**src/rtl/math_subtractor_chunked_seq.sv**
```systemverilog
// Multi-cycle wide subtractor: computes a - b - borrow_in one CHUNK-bit slice per
// cycle through a ripple full-subtractor, registering the borrow between slices.
module math_subtractor_chunked_seq #(
  parameter int WIDTH = 32,
  parameter int CHUNK = 8
) (
  input  logic             i_clk,
  input  logic             i_rst,
  input  logic             i_valid,
  output logic             o_ready,
  input  logic [WIDTH-1:0] i_a,
  input  logic [WIDTH-1:0] i_b,
  input  logic             i_b_in,
  output logic             o_valid,
  input  logic             i_ready,
  output logic [WIDTH-1:0] o_d,
  output logic             o_b
);

  localparam int NUM_CHUNKS = (CHUNK >= 1) ? WIDTH / CHUNK : 1;
  localparam int CNT_W      = (NUM_CHUNKS > 1) ? $clog2(NUM_CHUNKS) : 1;
  localparam logic [CNT_W-1:0] LAST_CNT = CNT_W'(NUM_CHUNKS - 1);

  if (CHUNK < 1) begin : g_bad_chunk
    $fatal(1, "math_subtractor_chunked_seq: CHUNK must be >= 1");
  end else if (WIDTH % CHUNK != 0) begin : g_bad_width
    $fatal(1, "math_subtractor_chunked_seq: WIDTH must be a multiple of CHUNK");
  end

  typedef enum logic [1:0] {
    S_IDLE,
    S_RUN,
    S_DONE
  } state_e;

  state_e           state_q, state_d;
  logic [WIDTH-1:0] a_q, a_d;
  logic [WIDTH-1:0] b_q, b_d;
  logic             borrow_q, borrow_d;
  logic [CNT_W-1:0] cnt_q, cnt_d;
  logic [WIDTH-1:0] d_q, d_d;
  logic             bo_q, bo_d;
  logic             valid_q, valid_d;

  logic [CHUNK-1:0] a_slice, b_slice, slice_diff;
  logic             slice_bo;

  // Select the active slice and push it through a CHUNK-bit ripple subtractor.
  always_comb begin
    logic bw;
    // NOTE: every combinational output gets a default first so no path leaves it unassigned (no latches).
    a_slice    = '0;
    b_slice    = '0;
    slice_diff = '0;
    for (int k = 0; k < NUM_CHUNKS; k++) begin
      if (cnt_q == CNT_W'(k)) begin
        a_slice = a_q[k*CHUNK +: CHUNK];
        b_slice = b_q[k*CHUNK +: CHUNK];
      end
    end
    bw = borrow_q;
    for (int i = 0; i < CHUNK; i++) begin
      slice_diff[i] = a_slice[i] ^ b_slice[i] ^ bw;
      bw = (~a_slice[i] & b_slice[i]) | (~(a_slice[i] ^ b_slice[i]) & bw);
    end
    slice_bo = bw;
  end

  always_comb begin
    state_d  = state_q;
    a_d      = a_q;
    b_d      = b_q;
    borrow_d = borrow_q;
    cnt_d    = cnt_q;
    d_d      = d_q;
    bo_d     = bo_q;
    valid_d  = valid_q;
    unique case (state_q)
      S_IDLE: begin
        if (i_valid) begin
          a_d      = i_a;
          b_d      = i_b;
          borrow_d = i_b_in;
          cnt_d    = '0;
          d_d      = '0;
          state_d  = S_RUN;
        end
      end
      S_RUN: begin
        for (int k = 0; k < NUM_CHUNKS; k++) begin
          if (cnt_q == CNT_W'(k)) d_d[k*CHUNK +: CHUNK] = slice_diff;
        end
        borrow_d = slice_bo;
        cnt_d    = cnt_q + CNT_W'(1);
        if (cnt_q == LAST_CNT) begin
          bo_d    = slice_bo;
          valid_d = 1'b1;
          state_d = S_DONE;
        end
      end
      S_DONE: begin
        if (i_ready) begin
          valid_d = 1'b0;
          state_d = S_IDLE;
        end
      end
      default: state_d = S_IDLE;
    endcase
  end

  always_ff @(posedge i_clk) begin
    // NOTE: sequential state uses non-blocking assignments so every flop samples pre-edge values.
    if (i_rst) begin
      state_q  <= S_IDLE;
      a_q      <= '0;
      b_q      <= '0;
      borrow_q <= 1'b0;
      cnt_q    <= '0;
      d_q      <= '0;
      bo_q     <= 1'b0;
      valid_q  <= 1'b0;
    end else begin
      state_q  <= state_d;
      a_q      <= a_d;
      b_q      <= b_d;
      borrow_q <= borrow_d;
      cnt_q    <= cnt_d;
      d_q      <= d_d;
      bo_q     <= bo_d;
      valid_q  <= valid_d;
    end
  end

  // Ready is gated by reset so a request can never be accepted on a reset edge.
  assign o_ready = (state_q == S_IDLE) & ~i_rst;
  assign o_valid = valid_q;
  assign o_d     = d_q;
  assign o_b     = bo_q;

endmodule

```
**config.mk**
```make
export PLATFORM = asap7
export DESIGN_NAME = math_subtractor_chunked_seq
export DESIGN_NICKNAME = d
export VERILOG_FILES = /design/src/rtl/math_subtractor_chunked_seq.sv
export SDC_FILE = /design/constraint.sdc
export NUM_CORES = 1
export LEC_CHECK = 0
export BUFFER_PORTS_ARGS = -buffer_cell BUFx2_ASAP7_75t_R
export CAP_MARGIN = 5
export CELL_PAD_IN_SITES_DETAIL_PLACEMENT = 0
export CELL_PAD_IN_SITES_GLOBAL_PLACEMENT = 1
export CORE_ASPECT_RATIO = 0.7
export CORE_MARGIN = 2.5
export CORE_UTILIZATION = 48
export CORNER = BC
export DETAILED_ROUTE_END_ITERATION = 6
export MAX_ROUTING_LAYER = M5
export PLACE_DENSITY = 0.92
export SLEW_MARGIN = 10
export SYNTH_ARGS = -nofsm -noshare
export SYNTH_HDL_FRONTEND = slang
export SYNTH_SLANG_ARGS = --single-unit
```
**constraint.sdc**
```tcl
# times in ps, capacitances in fF
create_clock -name i_clk -period 840 [get_ports i_clk]
set_clock_uncertainty 20 [all_clocks]
set_input_delay 168 -clock i_clk [delete_from_list [all_inputs] [get_ports i_clk]]
set_output_delay 168 -clock i_clk [all_outputs]
set_load 3 [all_outputs]
```
==> summary.md, run 1 <==
| Metric | Value |
|---|---|
| Status | `completed` |
| Slew margin rel. | `between 30% and 40%` |
| CP Class | `in2out` |
| DRT iter0 DRCs | `approximately 190` |
| Hold-fix buffers, CTS | `0` |
| TritonCTS clock tree | `done` |
| Vias in the first global route | `4651` |
| VDD IR max | `0.00148 V` |
| # rows | `37` |
| Slowest-stage cell, CP | `INVx2` |
| RSZ-0062 raised after global routing | `false` |
| Inserted Clock Buffers | `9` |
| Element type at the critical path end | `output port` |
| Fmax | `1710 MHz` |
| Final std cells w/o fill | `712` |
| TritonCTS Sinks | `103` |
| Yosys warns | `1` |
| Max Cap Viol | `0` |
| Crit path time final | `between 500 and 600 ps` |
| Layout area overhead | `11.5%` |
| Cell Area, Synth | `slightly above 70 µm²` |
| Longest Clk Path Bufs | `2` |
| CP startpoint kind | `input pin` |
| Worst slew pin tran | `219 ps` |
| Post-Syn Nets | `around 640` |
| Final worst path period share | `69.6%` |
| Pwr Density | `5760 nW/µm²` |
| Nets@finish | `710` |
| Bufs and invs on worst path | `3` |
| Post-CTS sizing | `0` |
| Largest net degree at the start of global routing | `81` |
| Cell Chain, Critical Path | `BUFx2 > INVx2 > AND3x1 > BUFx2` |
| Post-route ant nets | `0` |
| Fin Setup TNS | `0 ps` |
| Most frequent cells in the layout | `BUFx2 (103), DFFHQNx1 (102), OA211x2 (83), INVx1 (76), NAND2x1 (57)` |
| Min-delay src | `o_d[4]$_SDFFE_PP0P_` |
| Worst Setup SP | `i_rst` |
| Placed cells | `696` |
| WL/cell | `2.32 µm` |
| Synth unique cells | `32` |
| Endpoints failing setup | `0` |
| Grt total ovfl | `0` |
| Static leakage | `50.7 nW` |
| Share of layout cells above drive strength 1 | `roughly 42%` |
| Worst Hold Class | `reg2reg` |
| Die area | `301 µm²` |
| IO buf count | `103` |
| Die H | `roughly 15 µm` |
| Chip Width | `19.7 µm` |
| CP peak stage delay | `75 ps` |
| Final Hold Fails | `0` |
| Slew Limit Fails | `0` |
| Ports | `104` |
| Critical path arrival | `397 ps` |
| Vias | `5111` |
| Sequential-to-total area share from yosys stat | `41.3%` |
| Final GP Congestion | `0.614` |
| CP required | `652 ps` |
| Clk Latency, worst-skew pair | `~51 ps` |
| Util after Layout | `a little under three fifths` |
| H-tree depth | `3` |
| Placeable Area | `146 µm²` |
| Worst r2r src | `cnt_q[1]$_SDFFE_PP0P_` |
| Gr usage total | `under 10%` |
| Most common cell on crit path | `BUFx2` |
| # diodes | `0` |
| HPWL after detailed placement | `~1300 µm` |
| Clk slew on worst S/H paths | `about 23 ps` |
| Via density | `7.18` |
| DR DRC count | `0` |
| Crit-path leading delay family | `buffers and inverters` |
| Wirelength, routed | `approximately 1700 µm` |
| First-pass GRT wire length | `approximately 2500 µm` |
| Root buf cell | `BUFx4` |
| Post-Syn Instances | `roughly 560` |
| First drt pass iteration count | `4` |
| Avg Cell Area, Syn | `about 0.13 µm²` |
| Initial core utilization | `49.7%` |
| Synth Register Bits | `103` |
| Fill cells | `783` |
| Number of post-CTS setup repair buffers | `0` |
| Commonest non-fill, non-tap cell in the layout | `BUFx2` |
| Max FO, Critical Path | `68` |
-- report_power, final --
group / switching [mW] / internal (mW) / leakage (nW)
clock: 0.0690 / 0.0700 / 2.20
sequential: 0.0139 / 0.203 / 16.7
combinational: 0.0551 / 0.0560 / 31.8
total: 0.138 / 0.329 / 50.7
-- synth_stat cells --
cell | instances | area [µm²]
NOR2x1 | 9 | 0.787
DFFHQNx1 | 103 | 30.0
AOI211x1 | 1 | 0.175
AND4x1 | 1 | 0.102
AO31x2 | 1 | 0.233
AND2x4 | 4 | 0.583
AND2x2 | 10 | 0.875
AND3x1 | 2 | 0.175
INVx3 | 1 | 0.0729
INVx1 | 76 | 3.32
BUFx2 | 23 | 1.68
AOI21x1 | 9 | 1.05
BUFx6f | 9 | 1.31
BUFx3 | 10 | 0.875
OR4x1 | 10 | 1.02
OA21x2 | 15 | 1.53
NAND2x1 | 57 | 4.99
INVx5 | 1 | 0.102
OR3x2 | 1 | 0.102
NOR3x1 | 1 | 0.160
OR3x1 | 36 | 3.15
NAND2x2 | 2 | 0.292
FAx1 | 8 | 1.63
OAI21x1 | 24 | 2.80
AO21x1 | 33 | 2.89
BUFx12f | 1 | 0.262
OR2x2 | 25 | 2.19
AO32x1 | 1 | 0.117
AND3x4 | 1 | 0.204
OA211x2 | 83 | 9.68
INVx2 | 2 | 0.117
NOR2x2 | 1 | 0.146
-- worst paths after layout --
check	to	slack (ps)	depth (start not counted)
worst max-delay path	o_ready	255	4
worst min-delay path	o_d[4]$_SDFFE_PP0P_	23	2
worst max register to register	o_d[31]$_SDFFE_PP0P_	308	16
worst min register to register	o_d[4]$_SDFFE_PP0P_	23	2
-- metrics by stage --
step | instance area [µm²] | total power [mW] | hold WS [ps] | setup slack, ps
after global placement | 78.3 | 0.333 | 22.8 | 279
final | 81.0 | 0.467 | 23.2 | 255
after global routing | 81.0 | 0.479 | 25.2 | 254
after floorplan | 72.7 | 0.318 | 21.8 | 412
after detailed placement | 78.3 | 0.335 | 22.7 | 276
after CTS | 81.0 | 0.467 | 23.6 | 276
-- metal layers --
metal | routed length [µm] | vias up | track usage, %
M5 | 107 | 0 | 2.59
M1 | - | 2008 | -
M3 | 660 | 363 | 10.7
M2 | 671 | 2670 | 15.8
M6 | 0 | 0 | -
M4 | 212 | 70 | 3.08
M7 | 0 | - | -
-- registers in the layout, summed over array words and instances, names as in the netlist --
signal,flops
o_d,32
b_q,32
a_q,32
o_b,1
borrow_q,1
cnt_q,2
o_valid,1
state_q,2
-- logic make-up after synthesis --
group	share of synthesized area (%)
AND/OR/NAND/NOR	20.3
AO/OA/AOI/OAI	25.4
buffers and inverters	10.7
adder cells (fa/ha/maj)	2.25
flip-flops	41.3
-- worst register-to-register path: stages, from the launching register on --
cell and delay [ps]:
DFFHQNx1 98, INVx1 55, OA211x2 52, AO21x1 21
FAx1 24, FAx1 19, INVx1 13, FAx1 19
FAx1 21, INVx1 13, FAx1 22, FAx1 19
INVx1 13, FAx1 19, FAx1 46, OR3x1 37
OAI21x1 13
-- layout make-up --
type	count	area, µm²	share of cell area (%)
clock buffer	12	2.03	2.50
sequential	103	30.0	37.1
multi-input combinational	335	34.9	43.1
tap	74	2.16	2.66
timing repair buffer	104	7.60	9.38
clock inverter	4	0.671	0.828
inverter	80	3.62	4.46
No activity file was read; power rests on OpenSTA's default activity.
==> run 2: changes to the inputs <==
- CORE_UTILIZATION: 48 -> 44
- PLACE_DENSITY: 0.92 -> 0.86
- clock period: 840 -> 600 ps (I/O delays scaled with it)
==> run 2 against run 1 <==
  * Combinational power increased by 42%
  * Clock power grew 6%
  * Core utilization is 5.3 points lower
  * Clock-buffer cell count increased by 1
  * Critical path depth grew 12
  * Sequential share of layout area increased by 0.16 points
  * Largest power group unchanged
  * Highest routed layer unchanged
  * Final area decreased by 0.43%
  * Sequential power grew 39%
  * Worst hold slack is essentially flat
==> summary.md, run 2 (synthesis results as in run 1) <==
| Metric | Value |
|---|---|
| Status | `completed` |
| Final Hold Fails | `0 (unchanged)` |
| TritonCTS clock tree | `done` |
| Fin Setup TNS | `0 ps (unchanged)` |
| Capturing point of the worst reg2reg path | `o_d[15]$_SDFFE_PP0P_` |
| Post-route ant nets | `0 (unchanged)` |
| Worst r2r src | `cnt_q[0]$_SDFFE_PP0P_` |
| Critical path arrival | `516 ps (+119 ps)` |
| Most common cell on crit path | `FAx1` |
| Vias | `5234 (+2.4%)` |
| CP required | `619 ps (-33 ps)` |
| Post-route cell area | `80.6 µm² (-0.43%)` |
| TritonCTS Sinks | `103 (unchanged)` |
| Wirelength, routed | `1720 µm (+4.2%)` |
| Initial core utilization | `45.1% (-4.5 points)` |
| Internal reg-to-reg setup slack | `103 ps (-204 ps)` |
| Endpoints failing setup | `0 (unchanged)` |
| Worst Hold Class | `reg2reg` |
| Die H | `15.8 µm (+3.0%)` |
| Commonest non-fill, non-tap cell in the layout | `BUFx2` |
| Hold Worst Slack | `23.2 ps (-0.0190 ps)` |
| DR DRC count | `0 (unchanged)` |
| Share of layout cells above drive strength 1 | `42.3% (+0.27 points)` |
| Crit path time final | `497 ps` |
| Number of post-CTS setup repair buffers | `0 (unchanged)` |
| Final GP Congestion | `0.601 (-2.1%)` |
| Slew Limit Fails | `0 (unchanged)` |
| WL/cell | `2.39 µm (+3.2%)` |
| H-tree depth | `3 (unchanged)` |
| Final worst path period share | `82.8%` |
| VDD IR max | `0.00276 V (+86%)` |
| Worst slew pin tran | `242 ps (+23.2 ps)` |
| Vias in the first global route | `4676 (+0.54%)` |
| Layout area overhead | `11.0%` |
| Bufs and invs on worst path | `4 (+1)` |
| Pwr Density | `7530 nW/µm² (+31%)` |
| # rows | `39 (+5.4%)` |
| Clk slew on worst S/H paths | `22 ps (about the same)` |
| Gr usage total | `8.33% (-0.14 points)` |
| Slew margin rel. | `24.2% (-7.3 points)` |
| Inserted Clock Buffers | `9 (unchanged)` |
| Post-DP Area | `78.7 µm² (+0.56%)` |
| CP Class | `reg2reg` |
| Chip Width | `20.4 µm (+3.3%)` |
| Max Cap Viol | `0 (unchanged)` |
| Max FO, Critical Path | `42 (-38%)` |
| Die area | `321 µm² (+6.4%)` |
| Post-CTS sizing | `0 (unchanged)` |
| Hold Crit Depth | `2 (unchanged)` |
| Placeable Area | `161 µm² (+10%)` |
| Fill cells | `848 (+8.3%)` |
| Longest Clk Path Bufs | `2 (unchanged)` |
| RSZ-0062 raised after global routing | `false` |
| HPWL after detailed placement | `1320 µm (+4.9%)` |
| First-pass GRT wire length | `2600 µm (+4.7%)` |
| CP startpoint kind | `flip-flop` |
| Register area | `30.0 µm² (unchanged)` |
| Design Power | `608 µW (+30%)` |
| Via density | `7.28 (+1.4%)` |
| Grt total ovfl | `0 (unchanged)` |
| Largest net degree at the start of global routing | `73 (-9.9%)` |
| Static leakage | `50.2 nW (-0.97%)` |
| # diodes | `0 (unchanged)` |
| IO buf count | `103 (unchanged)` |
| Root buf cell | `BUFx4` |
| Endpoint, Worst Hold | `o_d[0]$_SDFFE_PP0P_` |
| DRT iter0 DRCs | `132 (-32%)` |
| Cell Chain, Critical Path | `BUFx3 > NAND2x1 > OA211x2 > AO21x1 > FAx1 > INVx1 > FAx1 > FAx1 > INVx1 > FAx1 > FAx1 > INVx1 > FAx1 > FAx1 > OR3x1 > OAI21x1` |
| Ports | `104 (unchanged)` |
| Slowest-stage cell, CP | `DFFHQNx2` |
| R2R depth | `16 (unchanged)` |
| Multi-input logic area | `34.9 µm² (unchanged)` |
| Hold-fix buffers, CTS | `0 (unchanged)` |
| Min-delay src | `o_d[0]$_SDFFE_PP0P_` |
| Nets@finish | `713 (+0.42%)` |
| Crit-path leading delay family | `adder cells` |
| First drt pass iteration count | `4 (unchanged)` |
| Most frequent cells in the layout | `BUFx2 (105), DFFHQNx1 (102), OA211x2 (83), INVx1 (76), NAND2x1 (57)` |
| Element type at the critical path end | `flip-flop` |
| CP peak stage delay | `95 ps (+19 ps)` |
| Fmax | `around 2000 MHz` |
| Clk Latency, worst-skew pair | `52 ps (about the same)` |
[run 2: through the flow]
| stage | utilization [%] | std cells | worst slack (ps) |
|---|---|---|---|
| final | 50.1 | 719 | 103 |
| after global routing | 50.1 | 719 | 89.8 |
| after floorplan | - | 561 | 172 |
| after detailed placement | 48.9 | 703 | 112 |
| after CTS | 50.1 | 719 | 110 |
| after global placement | 48.9 | 703 | 121 |
[run 2: worst max-delay path by stage]
stage                                      from                    to  cells past startpoint
final                     cnt_q[0]$_SDFFE_PP0P_  o_d[15]$_SDFFE_PP0P_                     16
after detailed placement  cnt_q[0]$_SDFFE_PP0P_  o_d[15]$_SDFFE_PP0P_                     16
after global placement    cnt_q[0]$_SDFFE_PP0P_  o_d[15]$_SDFFE_PP0P_                     16
after global routing      cnt_q[0]$_SDFFE_PP0P_  o_d[31]$_SDFFE_PP0P_                     16
after floorplan           cnt_q[1]$_SDFFE_PP0P_  o_d[15]$_SDFFE_PP0P_                     18
after CTS                 cnt_q[0]$_SDFFE_PP0P_  o_d[15]$_SDFFE_PP0P_                     16
[run 2: metal layers]
| layer | up-vias | part of all wire [%] | wire, µm | global-route usage (%) |
|---|---|---|---|---|
| M4 | 73 | 11 | 188 | 2.86 |
| M6 | 0 | 0 | 0 | - |
| M3 | 302 | 41 | 700 | 10.7 |
| M2 | 2844 | 43 | 739 | 15.7 |
| M5 | 0 | 5.3 | 91 | 2.19 |
| M1 | 2015 | - | - | - |
| M7 | - | 0 | 0 | - |
[run 2: where the power goes]
group | internal (mW) | leakage [nW] | switching [mW]
Clock | 0.0594 | 1.31 | 0.0888
Combinational | 0.0779 | 32.2 | 0.0799
Sequential | 0.284 | 16.7 | 0.0175
Total | 0.421 | 50.2 | 0.186
[run 2: layout make-up]
cell class                      count  area share, %
Inverter                           80           4.48
Multi-Input combinational cell    335           43.2
Sequential cell                   103           37.3
Timing Repair Buffer              107           9.82
Clock buffer                       13           1.75
Tap cell                           78           2.82
Clock inverter                      3          0.615
[run 2: worst reg2reg max path: cells and delay by family (launching register included)]
family / cells / stage delay (ps)
fa+ha+maj: 7 / 170
buf+inv: 4 / 95
flops: 1 / 95
compound gates: 3 / 61
simple gates: 2 / 47
==> run 3: changes to the inputs <==
- ABC_AREA: not set -> 1
- CORE_UTILIZATION: 44 -> 45
- PLACE_DENSITY: 0.86 -> 0.87
- clock period: 600 -> 470 ps (I/O delays scaled with it)
==> run 3 against run 2 <==
  * Final area increased by 7.1%
  * Combinational power grew 32%
  * Maximum frequency up 11%
  * Cell count is 1.5% higher
  * Die area rose by 2.6%
  * Synthesized cell count decreased by 0.18%
  * Global-route usage grew 0.24 points
  * Highest routed layer unchanged
==> summary.md, run 3 <==
| Metric | Value |
|---|---|
| Status | `completed` |
| Placed cells | `713 (+1.4%)` |
| Post-Syn Instances | `560 (-0.18%)` |
| Final Hold Fails | `0 (unchanged)` |
| Initial core utilization | `47.0% (+1.9 points)` |
| Critical path arrival | `469 ps (-47 ps)` |
| H-tree depth | `3 (unchanged)` |
| Via density | `7.19 (-1.2%)` |
| Largest net degree at the start of global routing | `79 (+8.2%)` |
| Design Power | `787 µW (+30%)` |
| Max Cap Viol | `0 (unchanged)` |
| Synth unique cells | `30 (-6.3%)` |
| CP Class | `reg2reg` |
| RSZ-0062 raised after global routing | `false` |
| Sequential-to-total area share from yosys stat | `39.0% (-2.4 points)` |
| Grt total ovfl | `0 (unchanged)` |
| Placeable Area | `164 µm² (+1.8%)` |
| Worst slew pin tran | `183 ps (-59.3 ps)` |
| M3 usage | `10.7% (-0.027 points)` |
| CP startpoint kind | `flip-flop` |
| Gr usage total | `8.57% (+0.24 points)` |
| Final std cells w/o fill | `730 (+1.5%)` |
| Post-route cell area | `86.3 µm² (+7.1%)` |
| Yosys top cell by area | `DFFHQNx1` |
| DR DRC count | `0 (unchanged)` |
| Commonest cells in the netlist | `AOI21x1 (107), DFFHQNx1 (103), INVx1 (67), OA21x2 (64), OAI21x1 (51)` |
| Dominant cells by area after synthesis | `DFFHQNx1 (39%), AOI21x1 (16%), OA21x2 (8.5%), OAI21x1 (7.7%), NAND3x1 (5.0%)` |
| Worst Hold Class | `reg2reg` |
| Cell with the most instances after synthesis | `AOI21x1` |
| DRT iter0 DRCs | `146 (+11%)` |
| Static leakage | `49.9 nW (-0.63%)` |
| TritonCTS Sinks | `103 (unchanged)` |
| Ports | `104 (unchanged)` |
| Synth Register Bits | `103 (unchanged)` |
| WL/cell | `2.45 µm (+2.6%)` |
| Root buf cell | `BUFx4` |
| Pwr Density | `9120 nW/µm² (+21%)` |
| Avg Cell Area, Syn | `0.138 µm² (+6.2%)` |
| Die H | `15.9 µm (+1.2%)` |
| GRT busiest layer | `M2` |
| IO buf count | `103 (unchanged)` |
| Fmax | `2230 MHz (+11%)` |
| # rows | `39 (unchanged)` |
| Inserted Clock Buffers | `9 (unchanged)` |
| Share of layout cells above drive strength 1 | `34.8% (-7.5 points)` |
| Longest Clk Path Bufs | `2 (unchanged)` |
| TritonCTS clock tree | `done` |
| Commonest non-fill, non-tap cell in the layout | `AOI21x1` |
| Endpoints failing setup | `0 (unchanged)` |
| First drt pass iteration count | `6 (+2)` |
| Vias in the first global route | `4736 (+1.3%)` |
| Nets@finish | `724 (+1.5%)` |
| Fin Setup TNS | `0 ps (unchanged)` |
| Cell Area, Synth | `77.0 µm² (+6.0%)` |
| Fill cells | `823 (-2.9%)` |
| Max FO, Critical Path | `12 (-71%)` |
| First-pass GRT wire length | `2710 µm (+4.2%)` |
| Slew margin rel. | `42.8% (+19 points)` |
| Synth Flop Type | `DFFHQNx1` |
| Wirelength, routed | `1790 µm (+4.2%)` |
| Element type at the critical path end | `flip-flop` |
| Hold Worst Slack | `23.5 ps (+0.296 ps)` |
| Final worst path period share | `95.6% (+13 points)` |
| Clk Latency, worst-skew pair | `51 ps (-2 ps)` |
| Final GP Congestion | `0.621 (+3.4%)` |
| HPWL after detailed placement | `1430 µm (+8.4%)` |
| Crit path time final | `449 ps (-47.5 ps)` |
| Share of synthesized flip-flops with an asynchronous set or reset | `0% (unchanged)` |
| Post-synth top area share | `39.0% (-2.4 points)` |
| VDD IR max | `0.00343 V (+25%)` |
| Post-route ant nets | `0 (unchanged)` |
| # diodes | `0 (unchanged)` |
| GRT M4 Usage | `3.64% (+0.78 points)` |
| Slew Limit Fails | `0 (unchanged)` |
| Vias | `5252 (+0.34%)` |
| Clk slew on worst S/H paths | `21 ps (about the same)` |
| CP required | `490 ps (-129 ps)` |
| Layout area overhead | `12.1%` |
| Most frequent cells in the layout | `AOI21x1 (107), BUFx2 (106), DFFHQNx1 (102), INVx1 (67), OA21x2 (64)` |
| Post-Syn Nets | `637 (-0.16%)` |
| Post-DP Area | `84.3 µm² (+7.1%)` |
| Die area | `329 µm² (+2.6%)` |
| Grt M2 use | `16.1% (+0.36 points)` |
| Chip Width | `20.6 µm (+1.4%)` |
| Yosys warns | `1 (unchanged)` |
-- run 3: changes by cell type in the layout (fill, tap and decap cells not counted), sizes merged, moves of 27 or more --
cell,delta
OA211,-83
OR3,-29
NAND2,-37
OAI21,+27
OA21,+49
AOI21,+98
-- run 3: final timing paths --
path,from,to,slack (ps),depth (start not counted)
min reg2reg,o_d[25]$_SDFFE_PP0P_,o_d[25]$_SDFFE_PP0P_,23,3
max,cnt_q[1]$_SDFFE_PP0P_,o_d[7]$_SDFFE_PP0P_,21,18
min,o_d[25]$_SDFFE_PP0P_,o_d[25]$_SDFFE_PP0P_,23,3
max reg2reg,cnt_q[1]$_SDFFE_PP0P_,o_d[7]$_SDFFE_PP0P_,21,18
-- run 3: power by group --
group,switching (mW),leakage (nW),internal [mW]
combinational,0.127,31.8,0.0822
clock,0.109,1.41,0.0871
sequential,0.0205,16.7,0.362
-- run 3: area by class of cell --
class	count	area (µm²)	share of cell area (%)
Sequential cell	103	30.0	34.8
Inverter	71	3.24	3.75
Multi-Input combinational cell	347	40.3	46.7
Timing Repair Buffer	115	8.69	10.1
Tap cell	78	2.27	2.63
Clock inverter	2	0.146	0.169
Clock buffer	14	1.65	1.91
-- run 3: kinds of logic (layout without fill, tap and decap cells) --
family	Yosys count	count (layout)	share of synthesized area [%]
AND/OR/NAND/NOR	91	91	13.7
buffers and inverters	110	202	8.80
AO/OA/AOI/OAI	248	248	36.4
adder cells (fa/ha/maj)	8	8	2.12
flip-flops	103	103	39.0
-- run 3: through the flow --
stage | worst slack (ps) | util [%]
2_1_floorplan | 27.2 | -
3_3_place_gp | 14.5 | 51.5
3_5_place_dp | 8.97 | 51.5
4_1_cts | 4.03 | 52.6
5_1_grt | 0.400 | 52.7
6_report | 20.9 | 52.7
-- run 3: routing by layer --
metal / vias up / wire (µm)
M7: - / 0
M6: 0 / 0
M5: 0 / 80
M4: 61 / 239
M3: 347 / 717
M2: 2816 / 754
M1: 2028 / -
-- run 3: repair_timing --
item	4_1_cts	5_1_grt
endpoints found under the setup margin	0	4
gates resized for setup	0	2
setup buffers	0	1
hold buffers	0	0
-- run 3: worst max-delay path: stages (launching register included) --
cell and delay [ps]:
DFFHQNx1 42, BUFx3 30, NOR2x2 24, NAND2x1 11, AND4x1 26, FAx1 20
FAx1 22, INVx1 13, FAx1 22, FAx1 19, INVx1 13, FAx1 18
FAx1 20, INVx1 13, FAx1 24, FAx1 50, NOR2x1 25, OAI21x1 15
AOI21x1 10
